`config.mk`:
```
export PLATFORM = asap7
export DESIGN_NAME = dom_indep_mul_gf2n_hs_flat
export DESIGN_NICKNAME = d
export VERILOG_FILES = /design/src/rtl/dom_indep_mul_gf2n_hs_if.sv /design/src/rtl/dom_indep_mul_gf2n_hs.sv /design/src/flat_wrapper.sv
export SDC_FILE = /design/constraint.sdc
export NUM_CORES = 1
export LEC_CHECK = 0
export BUFFER_PORTS_ARGS = -buffer_cell BUFx2_ASAP7_75t_R
export CORE_MARGIN = 2
export CORE_UTILIZATION = 45
export CORNER = TC
export DETAILED_ROUTE_END_ITERATION = 10
export PLACE_DENSITY = 0.73
export SYNTH_ARGS = -nofsm -noshare
export SYNTH_HDL_FRONTEND = slang
export SYNTH_SLANG_ARGS = --single-unit
```
`constraint.sdc`:
```
# times in ps, capacitances in fF
create_clock -name ClkxCI -period 328 [get_ports ClkxCI]
set_input_delay 32.8 -clock ClkxCI [delete_from_list [all_inputs] [get_ports ClkxCI]]
set_output_delay 32.8 -clock ClkxCI [all_outputs]
set_load 1 [all_outputs]
```
`src/rtl/dom_indep_mul_gf2n_hs_if.sv`:
```
// dom_indep_mul_gf2n_hs_if: operand, randomness and result handshakes of the masked GF(2^N) multiplier
interface dom_indep_mul_gf2n_hs_if #(
   parameter int N      = 4,
   parameter int SHARES = 2
);
   localparam int NZ = N * SHARES * (SHARES - 1) / 2;
   logic                  InValidxSI;
   logic                  InReadyxSO;
   logic [N*SHARES-1:0]   XxDI;
   logic [N*SHARES-1:0]   YxDI;
   logic                  ZValidxSI;
   logic [NZ-1:0]         ZxDI;
   logic                  ZReadyxSO;
   logic                  OutValidxSO;
   logic                  OutReadyxSI;
   logic [N*SHARES-1:0]   QxDO;
   modport master (
      output InValidxSI, XxDI, YxDI, ZValidxSI, ZxDI, OutReadyxSI,
      input  InReadyxSO, ZReadyxSO, OutValidxSO, QxDO
   );
   modport slave (
      input  InValidxSI, XxDI, YxDI, ZValidxSI, ZxDI, OutReadyxSI,
      output InReadyxSO, ZReadyxSO, OutValidxSO, QxDO
   );
endinterface

```
`src/rtl/dom_indep_mul_gf2n_hs.sv`:
```
// dom_indep_mul_gf2n_hs: DOM-indep masked GF(2^N) multiplier, any share count, valid/ready flow control
module dom_indep_mul_gf2n_hs #(
   parameter int         N         = 4,
   parameter logic [N:0] POLY      = 5'h13,
   parameter int         SHARES    = 2,
   parameter bit         PIPELINED = 1
) (
   input logic                   ClkxCI,
   input logic                   RstxSI,
   dom_indep_mul_gf2n_hs_if.slave bus
);
   function automatic logic [N-1:0] gf_mul(input logic [N-1:0] a, input logic [N-1:0] b);
      logic [N-1:0] acc;
      logic [N-1:0] sh;
      acc = '0;
      sh  = a;
      for (int k = 0; k < N; k++) begin
         if (b[k]) acc = acc ^ sh;
         sh = sh[N-1] ? ({sh[N-2:0], 1'b0} ^ POLY[N-1:0]) : {sh[N-2:0], 1'b0};
      end
      return acc;
   endfunction

   function automatic int pair_idx(input int lo, input int hi);
      return lo * SHARES - lo * (lo + 1) / 2 + hi - lo - 1;
   endfunction

   logic [N-1:0]        term [SHARES][SHARES];
   logic [N-1:0]        r1   [SHARES][SHARES];
   logic [N*SHARES-1:0] q1;
   logic                v1;
   logic                adv1;
   logic                in_ready;
   logic                fire;

   assign in_ready       = ~v1 | adv1;
   assign fire           = bus.InValidxSI & bus.ZValidxSI & in_ready & ~RstxSI;
   assign bus.InReadyxSO = in_ready;
   assign bus.ZReadyxSO  = fire;

   // share products; cross terms are masked by their pair's fresh Z before being registered
   always_comb begin
      for (int i = 0; i < SHARES; i++) begin
         for (int j = 0; j < SHARES; j++) begin
            term[i][j] = gf_mul(bus.XxDI[i*N +: N], bus.YxDI[j*N +: N]);
            if (i < j) term[i][j] = term[i][j] ^ bus.ZxDI[pair_idx(i, j)*N +: N];
            if (i > j) term[i][j] = term[i][j] ^ bus.ZxDI[pair_idx(j, i)*N +: N];
         end
      end
   end

   // resharing register: every inner and cross term held separately, loaded only on fire
   always_ff @(posedge ClkxCI) begin
      if (RstxSI) begin
         v1 <= 1'b0;
         for (int i = 0; i < SHARES; i++)
            for (int j = 0; j < SHARES; j++)
               r1[i][j] <= '0;
      end else begin
         v1 <= fire | (v1 & ~adv1);
         if (fire)
            for (int i = 0; i < SHARES; i++)
               for (int j = 0; j < SHARES; j++)
                  r1[i][j] <= term[i][j];
      end
   end

   // domain compression after the register: Q_i = I_i ^ XOR of row i's cross terms
   always_comb begin
      q1 = '0;
      for (int i = 0; i < SHARES; i++)
         for (int j = 0; j < SHARES; j++)
            q1[i*N +: N] = q1[i*N +: N] ^ r1[i][j];
   end

   generate
      if (PIPELINED) begin : g_pipe
         logic                v2;
         logic                ld2;
         logic [N*SHARES-1:0] q2;
         assign ld2             = v1 & (~v2 | bus.OutReadyxSI);
         assign adv1            = ld2;
         assign bus.OutValidxSO = v2;
         assign bus.QxDO        = q2;
         // output register: refills in the same cycle its content is taken downstream
         always_ff @(posedge ClkxCI) begin
            if (RstxSI) begin
               v2 <= 1'b0;
               q2 <= '0;
            end else begin
               v2 <= ld2 | (v2 & ~bus.OutReadyxSI);
               if (ld2) q2 <= q1;
            end
         end
      end else begin : g_comb
         assign adv1            = v1 & bus.OutReadyxSI;
         assign bus.OutValidxSO = v1;
         assign bus.QxDO        = q1;
      end
   endgenerate
endmodule

```
`src/flat_wrapper.sv`:
```
// flat-port wrapper written by rule: the top's interface ports become plain ports
module dom_indep_mul_gf2n_hs_flat 
#(
   parameter int         N         = 4,
   parameter logic [N:0] POLY      = 5'h13,
   parameter int         SHARES    = 2,
   parameter bit         PIPELINED = 1
)
  (ClkxCI, RstxSI, bus_InValidxSI, bus_XxDI, bus_YxDI, bus_ZValidxSI, bus_ZxDI, bus_OutReadyxSI, bus_InReadyxSO, bus_ZReadyxSO, bus_OutValidxSO, bus_QxDO);
  dom_indep_mul_gf2n_hs_if #(.N(N), .SHARES(SHARES)) bus_i ();
  input logic ClkxCI;
  input logic RstxSI;
  input wire logic [$bits(bus_i.InValidxSI)-1:0] bus_InValidxSI;
  input wire logic [$bits(bus_i.XxDI)-1:0] bus_XxDI;
  input wire logic [$bits(bus_i.YxDI)-1:0] bus_YxDI;
  input wire logic [$bits(bus_i.ZValidxSI)-1:0] bus_ZValidxSI;
  input wire logic [$bits(bus_i.ZxDI)-1:0] bus_ZxDI;
  input wire logic [$bits(bus_i.OutReadyxSI)-1:0] bus_OutReadyxSI;
  output wire logic [$bits(bus_i.InReadyxSO)-1:0] bus_InReadyxSO;
  output wire logic [$bits(bus_i.ZReadyxSO)-1:0] bus_ZReadyxSO;
  output wire logic [$bits(bus_i.OutValidxSO)-1:0] bus_OutValidxSO;
  output wire logic [$bits(bus_i.QxDO)-1:0] bus_QxDO;
  assign bus_i.InValidxSI = bus_InValidxSI;
  assign bus_i.XxDI = bus_XxDI;
  assign bus_i.YxDI = bus_YxDI;
  assign bus_i.ZValidxSI = bus_ZValidxSI;
  assign bus_i.ZxDI = bus_ZxDI;
  assign bus_i.OutReadyxSI = bus_OutReadyxSI;
  assign bus_InReadyxSO = bus_i.InReadyxSO;
  assign bus_ZReadyxSO = bus_i.ZReadyxSO;
  assign bus_OutValidxSO = bus_i.OutValidxSO;
  assign bus_QxDO = bus_i.QxDO;
  dom_indep_mul_gf2n_hs #(.N(N), .POLY(POLY), .SHARES(SHARES), .PIPELINED(PIPELINED)) u_core (.ClkxCI(ClkxCI), .RstxSI(RstxSI), .bus(bus_i));
endmodule
```
==> results of run 1 <==
## sequential cells by signal (all words and copies together) (netlist names)
name / cells
u_core.bus.OutValidxSO: 1
u_core.v1: 1
u_core.r1: 16
u_core.bus.QxDO: 8
## logic make-up (layout without fill, tap and decap cells)
group / Yosys count / count (layout)
buffers and inverters: 42 / 63
AO/OA/AOI/OAI: 44 / 44
flip-flops: 26 / 26
XOR/XNOR: 64 / 64
AND/OR/NAND/NOR: 90 / 90
## metrics by stage
stage          worst slack [ps]  std cells  utilization, %  hold slack, ps
3_3_place_gp               81.0        345            51.1            62.3
6_report                   44.6        349            51.6            3.16
2_1_floorplan              85.4        266               -            42.3
5_1_grt                    33.9        349            51.6            2.69
4_1_cts                    44.1        348            51.5            1.90
3_5_place_dp               78.0        345            51.1            62.7
## report_power, final
| part | internal, W | switching (W) | total (W) |
|---|---|---|---|
| combinational | 0.0000718 | 0.0000466 | 0.000118 |
| clock | 0.00000963 | 0.0000262 | 0.0000358 |
| sequential | 0.000104 | 0.00000506 | 0.000109 |
## tightest hold or removal path, delay by kind of cell
kind | cells | cell delay [ps]
AOI/OAI and AO/OA | 1 | 10
and+or+nand+nor | 1 | 14
buffers and inverters | 1 | 15
## worst max path at each step
stage / to / slack (ps) / cells past startpoint
floorplan: u_core.r1[0][0]$_SDFFCE_PN0P_ / 85 / 9
global placement: u_core.r1[0][7]$_SDFFCE_PN0P_ / 81 / 6
detailed placement: u_core.r1[0][7]$_SDFFCE_PN0P_ / 78 / 6
CTS: bus_ZReadyxSO / 44 / 5
global route: bus_ZReadyxSO / 34 / 5
finish: bus_ZReadyxSO / 45 / 5
## metal layers
metal / share of wire (%) / up-vias / track usage (%) / routed length [µm]
M4: 8.9 / 11 / 1.75 / 49
M5: 2.2 / 0 / 0.945 / 12
M6: 0 / 0 / 0 / 0
M1: - / 893 / - / -
M3: 43 / 80 / 7.12 / 233
M2: 46 / 1114 / 10.1 / 253
M7: 0 / - / 0 / 0
## layout make-up
type                       instances  area share (%)
multi-input combinational        198            63.7
sequential                        26            20.3
timing repair buffer              39            7.74
tap                               62            4.85
inverter                          21            2.78
clock buffer                       3           0.587
## layout by cell type (no fill, tap or decap), drive strengths merged
cell / Yosys / routed
XNOR2: 51 / 51
AND2: 46 / 46
BUF: 21 / 42
DFFHQN: 26 / 26
INV: 21 / 21
OR3: 19 / 19
NAND2: 17 / 17
OAI21: 16 / 16
XOR2: 13 / 13
OA211: 11 / 11
NOR2: 4 / 4
AO221: 3 / 3
AOI21: 2 / 2
OA21: 2 / 2
NOR3: 2 / 2
AO22: 2 / 2
OAI22: 2 / 2
AO32: 2 / 2
AOI211: 2 / 2
AND3: 2 / 2
AO21: 1 / 1
OA31: 1 / 1
## repair_timing
item | CTS | global route
gates resized for setup | 0 | 0
endpoints found under the hold margin | 0 | 1
hold buffers | 0 | 1
==> impl_metrics.tcl, run 1 <==
set metrics [dict create \
    cp_cell_sequence "OR3x1 > INVx2 > OR3x1 > INVx8 > BUFx2" \
    fin_nets 314 \
    yosysMostFrequentCell "XNOR2x2" \
    worst-endpoint-required_ps 295 \
    num_vias 2098 \
    setup.worst_path.class "reg -> out" \
    crit_family "simple AND/OR/NAND/NOR gates" \
    synth_comb_area_leader "XOR/XNOR gates" \
    fmax_ghz 3.53 \
    cp-start-kind "flop" \
    syn_avg_cell_area_um2 0.129 \
    synth_largest_area_cell "XNOR2x2" \
    io_pins 36 \
    synth_warnings 1 \
    seq_area_um2 7.58 \
    ys.flop_type "DFFHQNx1" \
    syn_nets 291 \
    synthArstFlopShare_pct 0 \
    port_buffers 35 \
    p_leak_nw 30.5 \
    synth_xor_area_share_pct 29.9 \
    yosys.area.top_type_share_pct 23.8 \
    slowest_stage "DFFHQNx1" \
    worstHoldStart "bus_InValidxSI" \
    synthSimpleGateAreaFrac_pct 23.3 \
    worstPathMaxFanout 16 \
    synth_cells 266 \
    tightestPinTransition_ps 126 \
    final_hold_viol_count 0 \
    synthAdderAreaFrac_pct 0 \
    crit_path_end_kind "output port" \
    max_cap_violations 0 \
    fin_crit_sh_pct 86.4 \
    crit_path_start "u_core.v1$_SDFF_PP0_" \
    die-area_um2 162 \
    die-width_um 12.7 \
    syn_area_um2 34.4 \
    grt_first_pass_wirelength_um 912 \
    power_density_nw_per_um2 7070 \
    clock-sinks 26 \
    yosys-top-cells-area "XNOR2x2, DFFHQNx1, AND2x2, XOR2x2, OAI21x1" \
    cts_made_buffers 3 \
    ir_drop_v 0.00157 \
    ant_nets 0 \
    initial_core_util_pct 47.5 \
    clock_path_buffers 2 \
    grt_start_max_net_pins 20 \
    fin_skew_ps 4.48 \
    r2r_start "u_core.v1$_SDFF_PP0_" \
    hold_path_class "in -> reg" \
    diodes 0 \
    nFillCells 405 \
    row_count 31 \
    power.total_w 0.000264 \
    synth_compound_gate_area_share_pct 15.9 \
    fin_area_um2 37.3 \
    wl_um 548 \
    grt_usage_pct 4.07 \
    dr.first_iter.drc_count 46 \
    firstDrtPassIters 2 \
    drc 0 \
    die_y_um 12.7 \
    outcome "finished, final reports clean" \
    grt_pass1_vias 2010 \
    avgViaCountPerCell 6.01 \
    tns_ps 0 \
    cts_tree "done" \
    rsz0062_at_grt "false" \
    slowest_delay_ps 65 \
    postCtsSetupBuffers 0 \
    clockRootBuffer "BUFx2" \
    layout_min_cycle_time_ps 283 \
    yosysSeqAreaShare_pct 22.1 \
    hold_path_depth 3 \
    syn_to_final_growth_pct 8.53 \
    dp_hpwl_um 444 \
    drv_slew 0 \
    critPathBufInv 3 \
    yosys.cell_types.count 27 \
    worstHoldEndpoint "u_core.v1$_SDFF_PP0_" \
    routedWlPerCell_um 1.57 \
    rrSetupSlack_ps 79 \
    synthTopCellsByCount "XNOR2x2, AND2x2, DFFHQNx1, INVx1, OR3x1" \
    core_area_um2 72.3 \
    setup_violations 0 \
    placed_area_um2 37.0 \
    cpMostUsedCell "OR3x1" \
    grt.overflow.total 0 \
    cp.arrival_ps 251 \
    reg2reg_to "u_core.r1[0][7]$_SDFFCE_PN0P_" \
    drive_gt1_share_pct 58.5 \
    yosys_register_bits 26 \
    multi_input_area_um2 23.8 \
    clk_pin_slew_ps 41 \
    reg2regPathDepth 5 \
    place.gp.congestion 0.526 \
    clkLatencyLatePin_ps 50 \
    ctsHtreeMaxLevel 1 \
    slew_headroom_pct 60.6 \
]
Note: power is estimated with default switching activity, not from simulation.
==> run 2, diff against run 1 <==
--- a/config.mk
+++ b/config.mk
@@ -5,6 +5,7 @@
 export SDC_FILE = /design/constraint.sdc
 export NUM_CORES = 1
 export LEC_CHECK = 0
+export ABC_AREA = 1
 export BUFFER_PORTS_ARGS = -buffer_cell BUFx2_ASAP7_75t_R
 export CORE_MARGIN = 2
 export CORE_UTILIZATION = 45
==> impl_metrics.tcl, run 2 <==
set metrics [dict create \
    outcome "finished, final reports clean" \
    synthArstFlopShare_pct 0 \
    cell_internal_pwr_w 0.000171 \
    p_sw_w 0.0000815 \
    yosys-top-cells-area "DFFHQNx1, XOR2x2, NAND2x1, OAI21x1, AND2x2" \
    p_leak_nw 29.3 \
    grtUsagem4_pct 1.70 \
    synth_warnings 1 \
    grt_first_pass_wirelength_um 880 \
    largest_register_ffs 16 \
    die-area_um2 162 \
    final_cell_mix "NAND2x1, XOR2x2, BUFx2" \
    diodes 0 \
    cts_hold_buf 0 \
    reg2reg_to "u_core.r1[0][7]$_SDFFCE_PN0P_" \
    swShare_pct 32.3 \
    combPwrFrac_pct 43.5 \
    final_common_cell "NAND2x1" \
    setup.worst_path.class "reg -> out" \
    rrSetupSlack_ps 101 \
    clk_pin_slew_ps 40 \
    synth_largest_area_cell "DFFHQNx1" \
    clock_path_buffers 2 \
    core_area_um2 72.3 \
    crit_end "bus_ZReadyxSO" \
    initial_core_util_pct 47.4 \
    cts_made_buffers 3 \
    slowest_delay_ps 68 \
    routedWlPerCell_um 1.49 \
    fin_crit_sh_pct 86.2 \
    top_register "u_core.r1" \
    yosys.cell_types.count 23 \
    layout_min_cycle_time_ps 283 \
    synth_cells 276 \
    yosys.area.top_type_share_pct 22.1 \
    seq_area_um2 7.58 \
    num_vias 2025 \
    cp.arrival_ps 250 \
    busiest_layer "M2" \
    clockRootBuffer "BUFx2" \
    drive_gt1_share_pct 41.4 \
    syn_avg_cell_area_um2 0.124 \
    rsz0062_at_grt "false" \
    ys.flop_type "DFFHQNx1" \
    tns_ps 0 \
    dr.first_iter.drc_count 24 \
    clkLatencyLatePin_ps 48 \
    postCtsSetupBuffers 0 \
    slew_headroom_pct 74.2 \
    grt_start_max_net_pins 33 \
    ir_drop_v 0.00201 \
    final_hold_viol_count 0 \
    cts_tree "done" \
    avgViaCountPerCell 5.67 \
    syn_nets 301 \
    setup_violations 0 \
    grt_pass1_vias 1872 \
    crit_path_start "u_core.bus.OutValidxSO$_SDFF_PP0_" \
    max_cap_violations 0 \
    grt.overflow.total 0 \
    row_count 31 \
    tightestPinTransition_ps 82.5 \
    cp_cell_sequence "NOR2x2 > NAND2x2 > AND2x4 > BUFx2" \
    io_pins 36 \
    m2_usage_pct 10.4 \
    clockPowerShare_pct 13.7 \
    die-width_um 12.7 \
    fin_nets 322 \
    drv_slew 0 \
    drc 0 \
    yosysMostFrequentCell "NAND2x1" \
    nFillCells 384 \
    yosysSeqAreaShare_pct 22.1 \
    syn_area_um2 34.3 \
    fin_skew_ps 4.71 \
    clock-sinks 26 \
    firstDrtPassIters 2 \
    fmax_ghz 3.53 \
    synthTopCellsByCount "NAND2x1, XOR2x2, OAI21x1, DFFHQNx1, INVx1" \
    worstPathMaxFanout 32 \
    slowest_stage "DFFHQNx1" \
    syn_to_final_growth_pct 7.56 \
    die_y_um 12.7 \
    grt_usage_pct 4.00 \
    ant_nets 0 \
    yosys_register_bits 26 \
    dp_hpwl_um 450 \
    cts_resized 0 \
    place.gp.congestion 0.508 \
    power.total_w 0.000253 \
    hold_path_class "in -> reg" \
    p_seq_share_pct 42.8 \
    worst-endpoint-required_ps 295 \
    r2r_start "u_core.v1$_SDFF_PP0_" \
    grt_use_m3_pct 6.77 \
    ctsHtreeMaxLevel 1 \
    power_density_nw_per_um2 6840 \
    crit_path_end_kind "output port" \
    cp-start-kind "flop" \
    wl_um 531 \
    multi_input_area_um2 23.6 \
    reg2regPathDepth 5 \
    port_buffers 35 \
]
## run 2: cell types whose count changed after synthesis, moves of 4 or more
cell	before	now
XNOR2x1	0	4
BUFx2	10	4
BUFx6f	2	6
AND2x2	46	18
NAND2x1	17	70
XNOR2x2	51	8
OAI21x1	16	28
XOR2x2	13	44
INVx1	19	24
OR3x1	19	14
## run 2: per-stage QoR
step | util, % | setup slack, ps | std cells | hold WS (ps) | instance area, µm²
6_report | 51.0 | 45.1 | 357 | 14.1 | 36.9
5_1_grt | 51.0 | 35.2 | 357 | 13.2 | 36.9
4_1_cts | 51.0 | 46.6 | 357 | 13.8 | 36.9
3_5_place_dp | 50.7 | 85.2 | 354 | 67.1 | 36.7
3_3_place_gp | 50.7 | 88.9 | 354 | 67.1 | 36.7
2_1_floorplan | - | 117 | 276 | 43.4 | 34.3
## run 2: worst max-delay path: cells and delay by family (launching register included)
kind          cells  cell delay (ps)
simple gates      3               93
flops             1               68
buf+inv           1               35
## run 2: area by class of cell
class                           count  share of cell area, %
Multi-Input combinational cell    206                   64.0
Sequential cell                    26                   20.5
Timing Repair Buffer               36                   7.15
Tap cell                           62                   4.90
Inverter                           24                   2.84
Clock buffer                        3                  0.593
## run 2: how the worst min path moves through the flow
stage	cells after the start	from	slack, ps	to
after global placement	2	u_core.r1[1][6]$_SDFFCE_PN0P_	67	u_core.r1[1][6]$_SDFFCE_PN0P_
after detailed placement	2	u_core.r1[0][0]$_SDFFCE_PN0P_	67	u_core.r1[0][0]$_SDFFCE_PN0P_
after floorplan	2	RstxSI	43	u_core.r1[1][7]$_SDFFCE_PN0P_
after CTS	3	bus_OutReadyxSI	14	u_core.bus.OutValidxSO$_SDFF_PP0_
final	3	bus_InValidxSI	14	u_core.v1$_SDFF_PP0_
after global routing	3	bus_OutReadyxSI	13	u_core.bus.OutValidxSO$_SDFF_PP0_
## run 2: cell families after synthesis
group / share of synthesized area, %
AO/OA/AOI/OAI: 14.2
XOR/XNOR: 26.3
buffers and inverters: 9.09
flip-flops: 22.1
AND/OR/NAND/NOR: 28.2
## run 2: layer usage
metal | routed length, µm | share of wire [%]
M7 | 0 | 0
M6 | 0 | 0
M5 | 5 | 0.94
M4 | 45 | 8.5
M3 | 218 | 41
M2 | 260 | 49
## run 2: power groups by stage
stage	Combinational (W)	Sequential (W)	Clock [W]
5_1_grt	0.000115	0.000108	0.0000367
3_5_place_dp	0.000111	0.000112	0
4_1_cts	0.000111	0.000108	0.0000350
2_1_floorplan	0.000101	0.000112	0
6_report	0.000110	0.000108	0.0000347
3_3_place_gp	0.000109	0.000112	0
==> run 3, diff against run 2 <==
--- a/config.mk
+++ b/config.mk
@@ -7,11 +7,11 @@
 export LEC_CHECK = 0
 export ABC_AREA = 1
 export BUFFER_PORTS_ARGS = -buffer_cell BUFx2_ASAP7_75t_R
-export CORE_MARGIN = 2
-export CORE_UTILIZATION = 45
+export CORE_MARGIN = 1
+export CORE_UTILIZATION = 59
 export CORNER = TC
 export DETAILED_ROUTE_END_ITERATION = 10
-export PLACE_DENSITY = 0.73
+export PLACE_DENSITY = 0.9
 export SYNTH_ARGS = -nofsm -noshare
 export SYNTH_HDL_FRONTEND = slang
 export SYNTH_SLANG_ARGS = --single-unit
==> impl_metrics.tcl, run 3 (same netlist as run 2, synthesis figures left out) <==
set metrics [dict create \
    avgViaCountPerCell 5.87 \
    firstDrtPassIters 2 \
    setup_violations 0 \
    fin_skew_ps 5.24 \
    ir_drop_v 0.00198 \
    swShare_pct 32.9 \
    ctsHtreeMaxLevel 1 \
    cts_resized 0 \
    combPwrFrac_pct 42.6 \
    slowest_stage "DFFHQNx1" \
    cts_tree "done" \
    drc 0 \
    outcome "finished, final reports clean" \
    drv_slew 0 \
    tightestPinTransition_ps 90.4 \
    cts_hold_buf 0 \
    cts_made_buffers 3 \
    drive_gt1_share_pct 41.4 \
    grt_start_max_net_pins 33 \
    clockPowerShare_pct 15.3 \
    p_sw_w 0.0000845 \
    clk_pin_slew_ps 45 \
    p_seq_share_pct 42.1 \
    syn_to_final_growth_pct 6.84 \
    cp_cell_sequence "NOR2x2 > NAND2x2 > AND2x4 > BUFx2" \
    setup.worst_path.class "reg -> out" \
    port_buffers 35 \
    max_cap_violations 0 \
    worstPathMaxFanout 32 \
    worst-endpoint-required_ps 295 \
    slew_headroom_pct 71.7 \
    place.gp.congestion 0.521 \
    postCtsSetupBuffers 0 \
    p_leak_nw 29.2 \
    ant_nets 0 \
    num_vias 2049 \
    core_area_um2 55.1 \
    final_hold_viol_count 0 \
    final_cell_mix "NAND2x1, XOR2x2, BUFx2" \
    crit_path_end_kind "output port" \
    fin_crit_sh_pct 88.3 \
    final_cells 349 \
    grt.overflow.total 0 \
    io_pins 36 \
    clkLatencyLatePin_ps 51 \
    grt_usage_pct 7.25 \
    dp_cells 345 \
    setup_ws_ps 38.5 \
    diodes 0 \
    rsz0062_at_grt "false" \
    place_ws_ps 52.8 \
    power_density_nw_per_um2 7000 \
    final_common_cell "NAND2x1" \
    slowest_delay_ps 70 \
    dr.first_iter.drc_count 3 \
    tns_ps 0 \
    cell_internal_pwr_w 0.000172 \
    placed_area_um2 36.4 \
    die-width_um 9.63 \
    grt_first_pass_wirelength_um 862 \
    wl_um 478 \
    clock_path_buffers 2 \
    top_register "u_core.r1" \
    row_count 27 \
    fin_area_um2 36.7 \
    die-area_um2 92.6 \
    largest_register_ffs 16 \
    cp-start-kind "flop" \
    nFillCells 299 \
    clockRootBuffer "BUFx2" \
    initial_core_util_pct 62.2 \
    die_y_um 9.63 \
    dp_hpwl_um 403 \
    layout_min_cycle_time_ps 290 \
    clock-sinks 26 \
    cp.arrival_ps 257 \
    seq_area_um2 7.58 \
    grt_pass1_vias 2054 \
    fmax_ghz 3.45 \
    routedWlPerCell_um 1.37 \
    multi_input_area_um2 23.6 \
    fin_nets 321 \
    critPathBufInv 1 \
    hold_path_class "in -> reg" \
    crit_family "simple AND/OR/NAND/NOR gates" \
]
## run 3: cell count changes in the layout (fill, tap and decap cells not counted)
cell,before,now
INVx3,0,1
BUFx3,1,0
## run 3: layout make-up
class                           count  area share (%)
Timing Repair Buffer               35            6.96
Clock inverter                      1           0.199
Clock buffer                        3           0.597
Multi-Input combinational cell    206            64.4
Tap cell                           54            4.30
Sequential cell                    26            20.7
Inverter                           24            2.86
## run 3: power by group through the flow
stage / clock, W / sequential, W / combinational [W]
after floorplan: 0 / 0.000112 / 0.000101
after global placement: 0 / 0.000112 / 0.000108
after detailed placement: 0 / 0.000113 / 0.000110
after CTS: 0.0000402 / 0.000108 / 0.000110
after global routing: 0.0000427 / 0.000109 / 0.000114
final: 0.0000392 / 0.000108 / 0.000109
## run 3: worst paths after layout
check | from | end | slack (ps) | depth (start not counted)
setup / recovery | u_core.bus.OutValidxSO$_SDFF_PP0_ | bus_ZReadyxSO | 38 | 4
hold / removal | bus_OutReadyxSI | u_core.bus.OutValidxSO$_SDFF_PP0_ | 10 | 3
setup reg to reg | u_core.bus.OutValidxSO$_SDFF_PP0_ | u_core.r1[1][3]$_SDFFCE_PN0P_ | 98 | 5
hold reg to reg | u_core.r1[1][5]$_SDFFCE_PN0P_ | u_core.r1[1][5]$_SDFFCE_PN0P_ | 65 | 2
## run 3: worst register-to-register path, stage delays in order (launching register included)
cell	delay (ps)
DFFHQNx1	70
NOR2x2	24
NAND2x2	14
AND2x4	42
OR3x1	58
OAI21x1	10
## run 3: layer usage
metal	vias up	global-route usage, %	part of all wire, %	wire [µm]
M6	0	0	0	0
M5	0	1.89	1.7	8
M3	60	14.0	47	227
M7	-	0	0	0
M4	11	2.58	9.4	45
M2	1095	16.8	41	196
M1	883	-	-	-
## run 3: stage by stage
| step | hold WS, ps | total power, W | util [%] |
|---|---|---|---|
| global route | 6.79 | 0.000266 | 66.5 |
| finish | 9.88 | 0.000256 | 66.5 |
| CTS | 8.94 | 0.000258 | 66.5 |
| global placement | 66.4 | 0.000221 | 66.0 |
| floorplan | 43.4 | 0.000213 | - |
| detailed placement | 66.6 | 0.000222 | 66.0 |
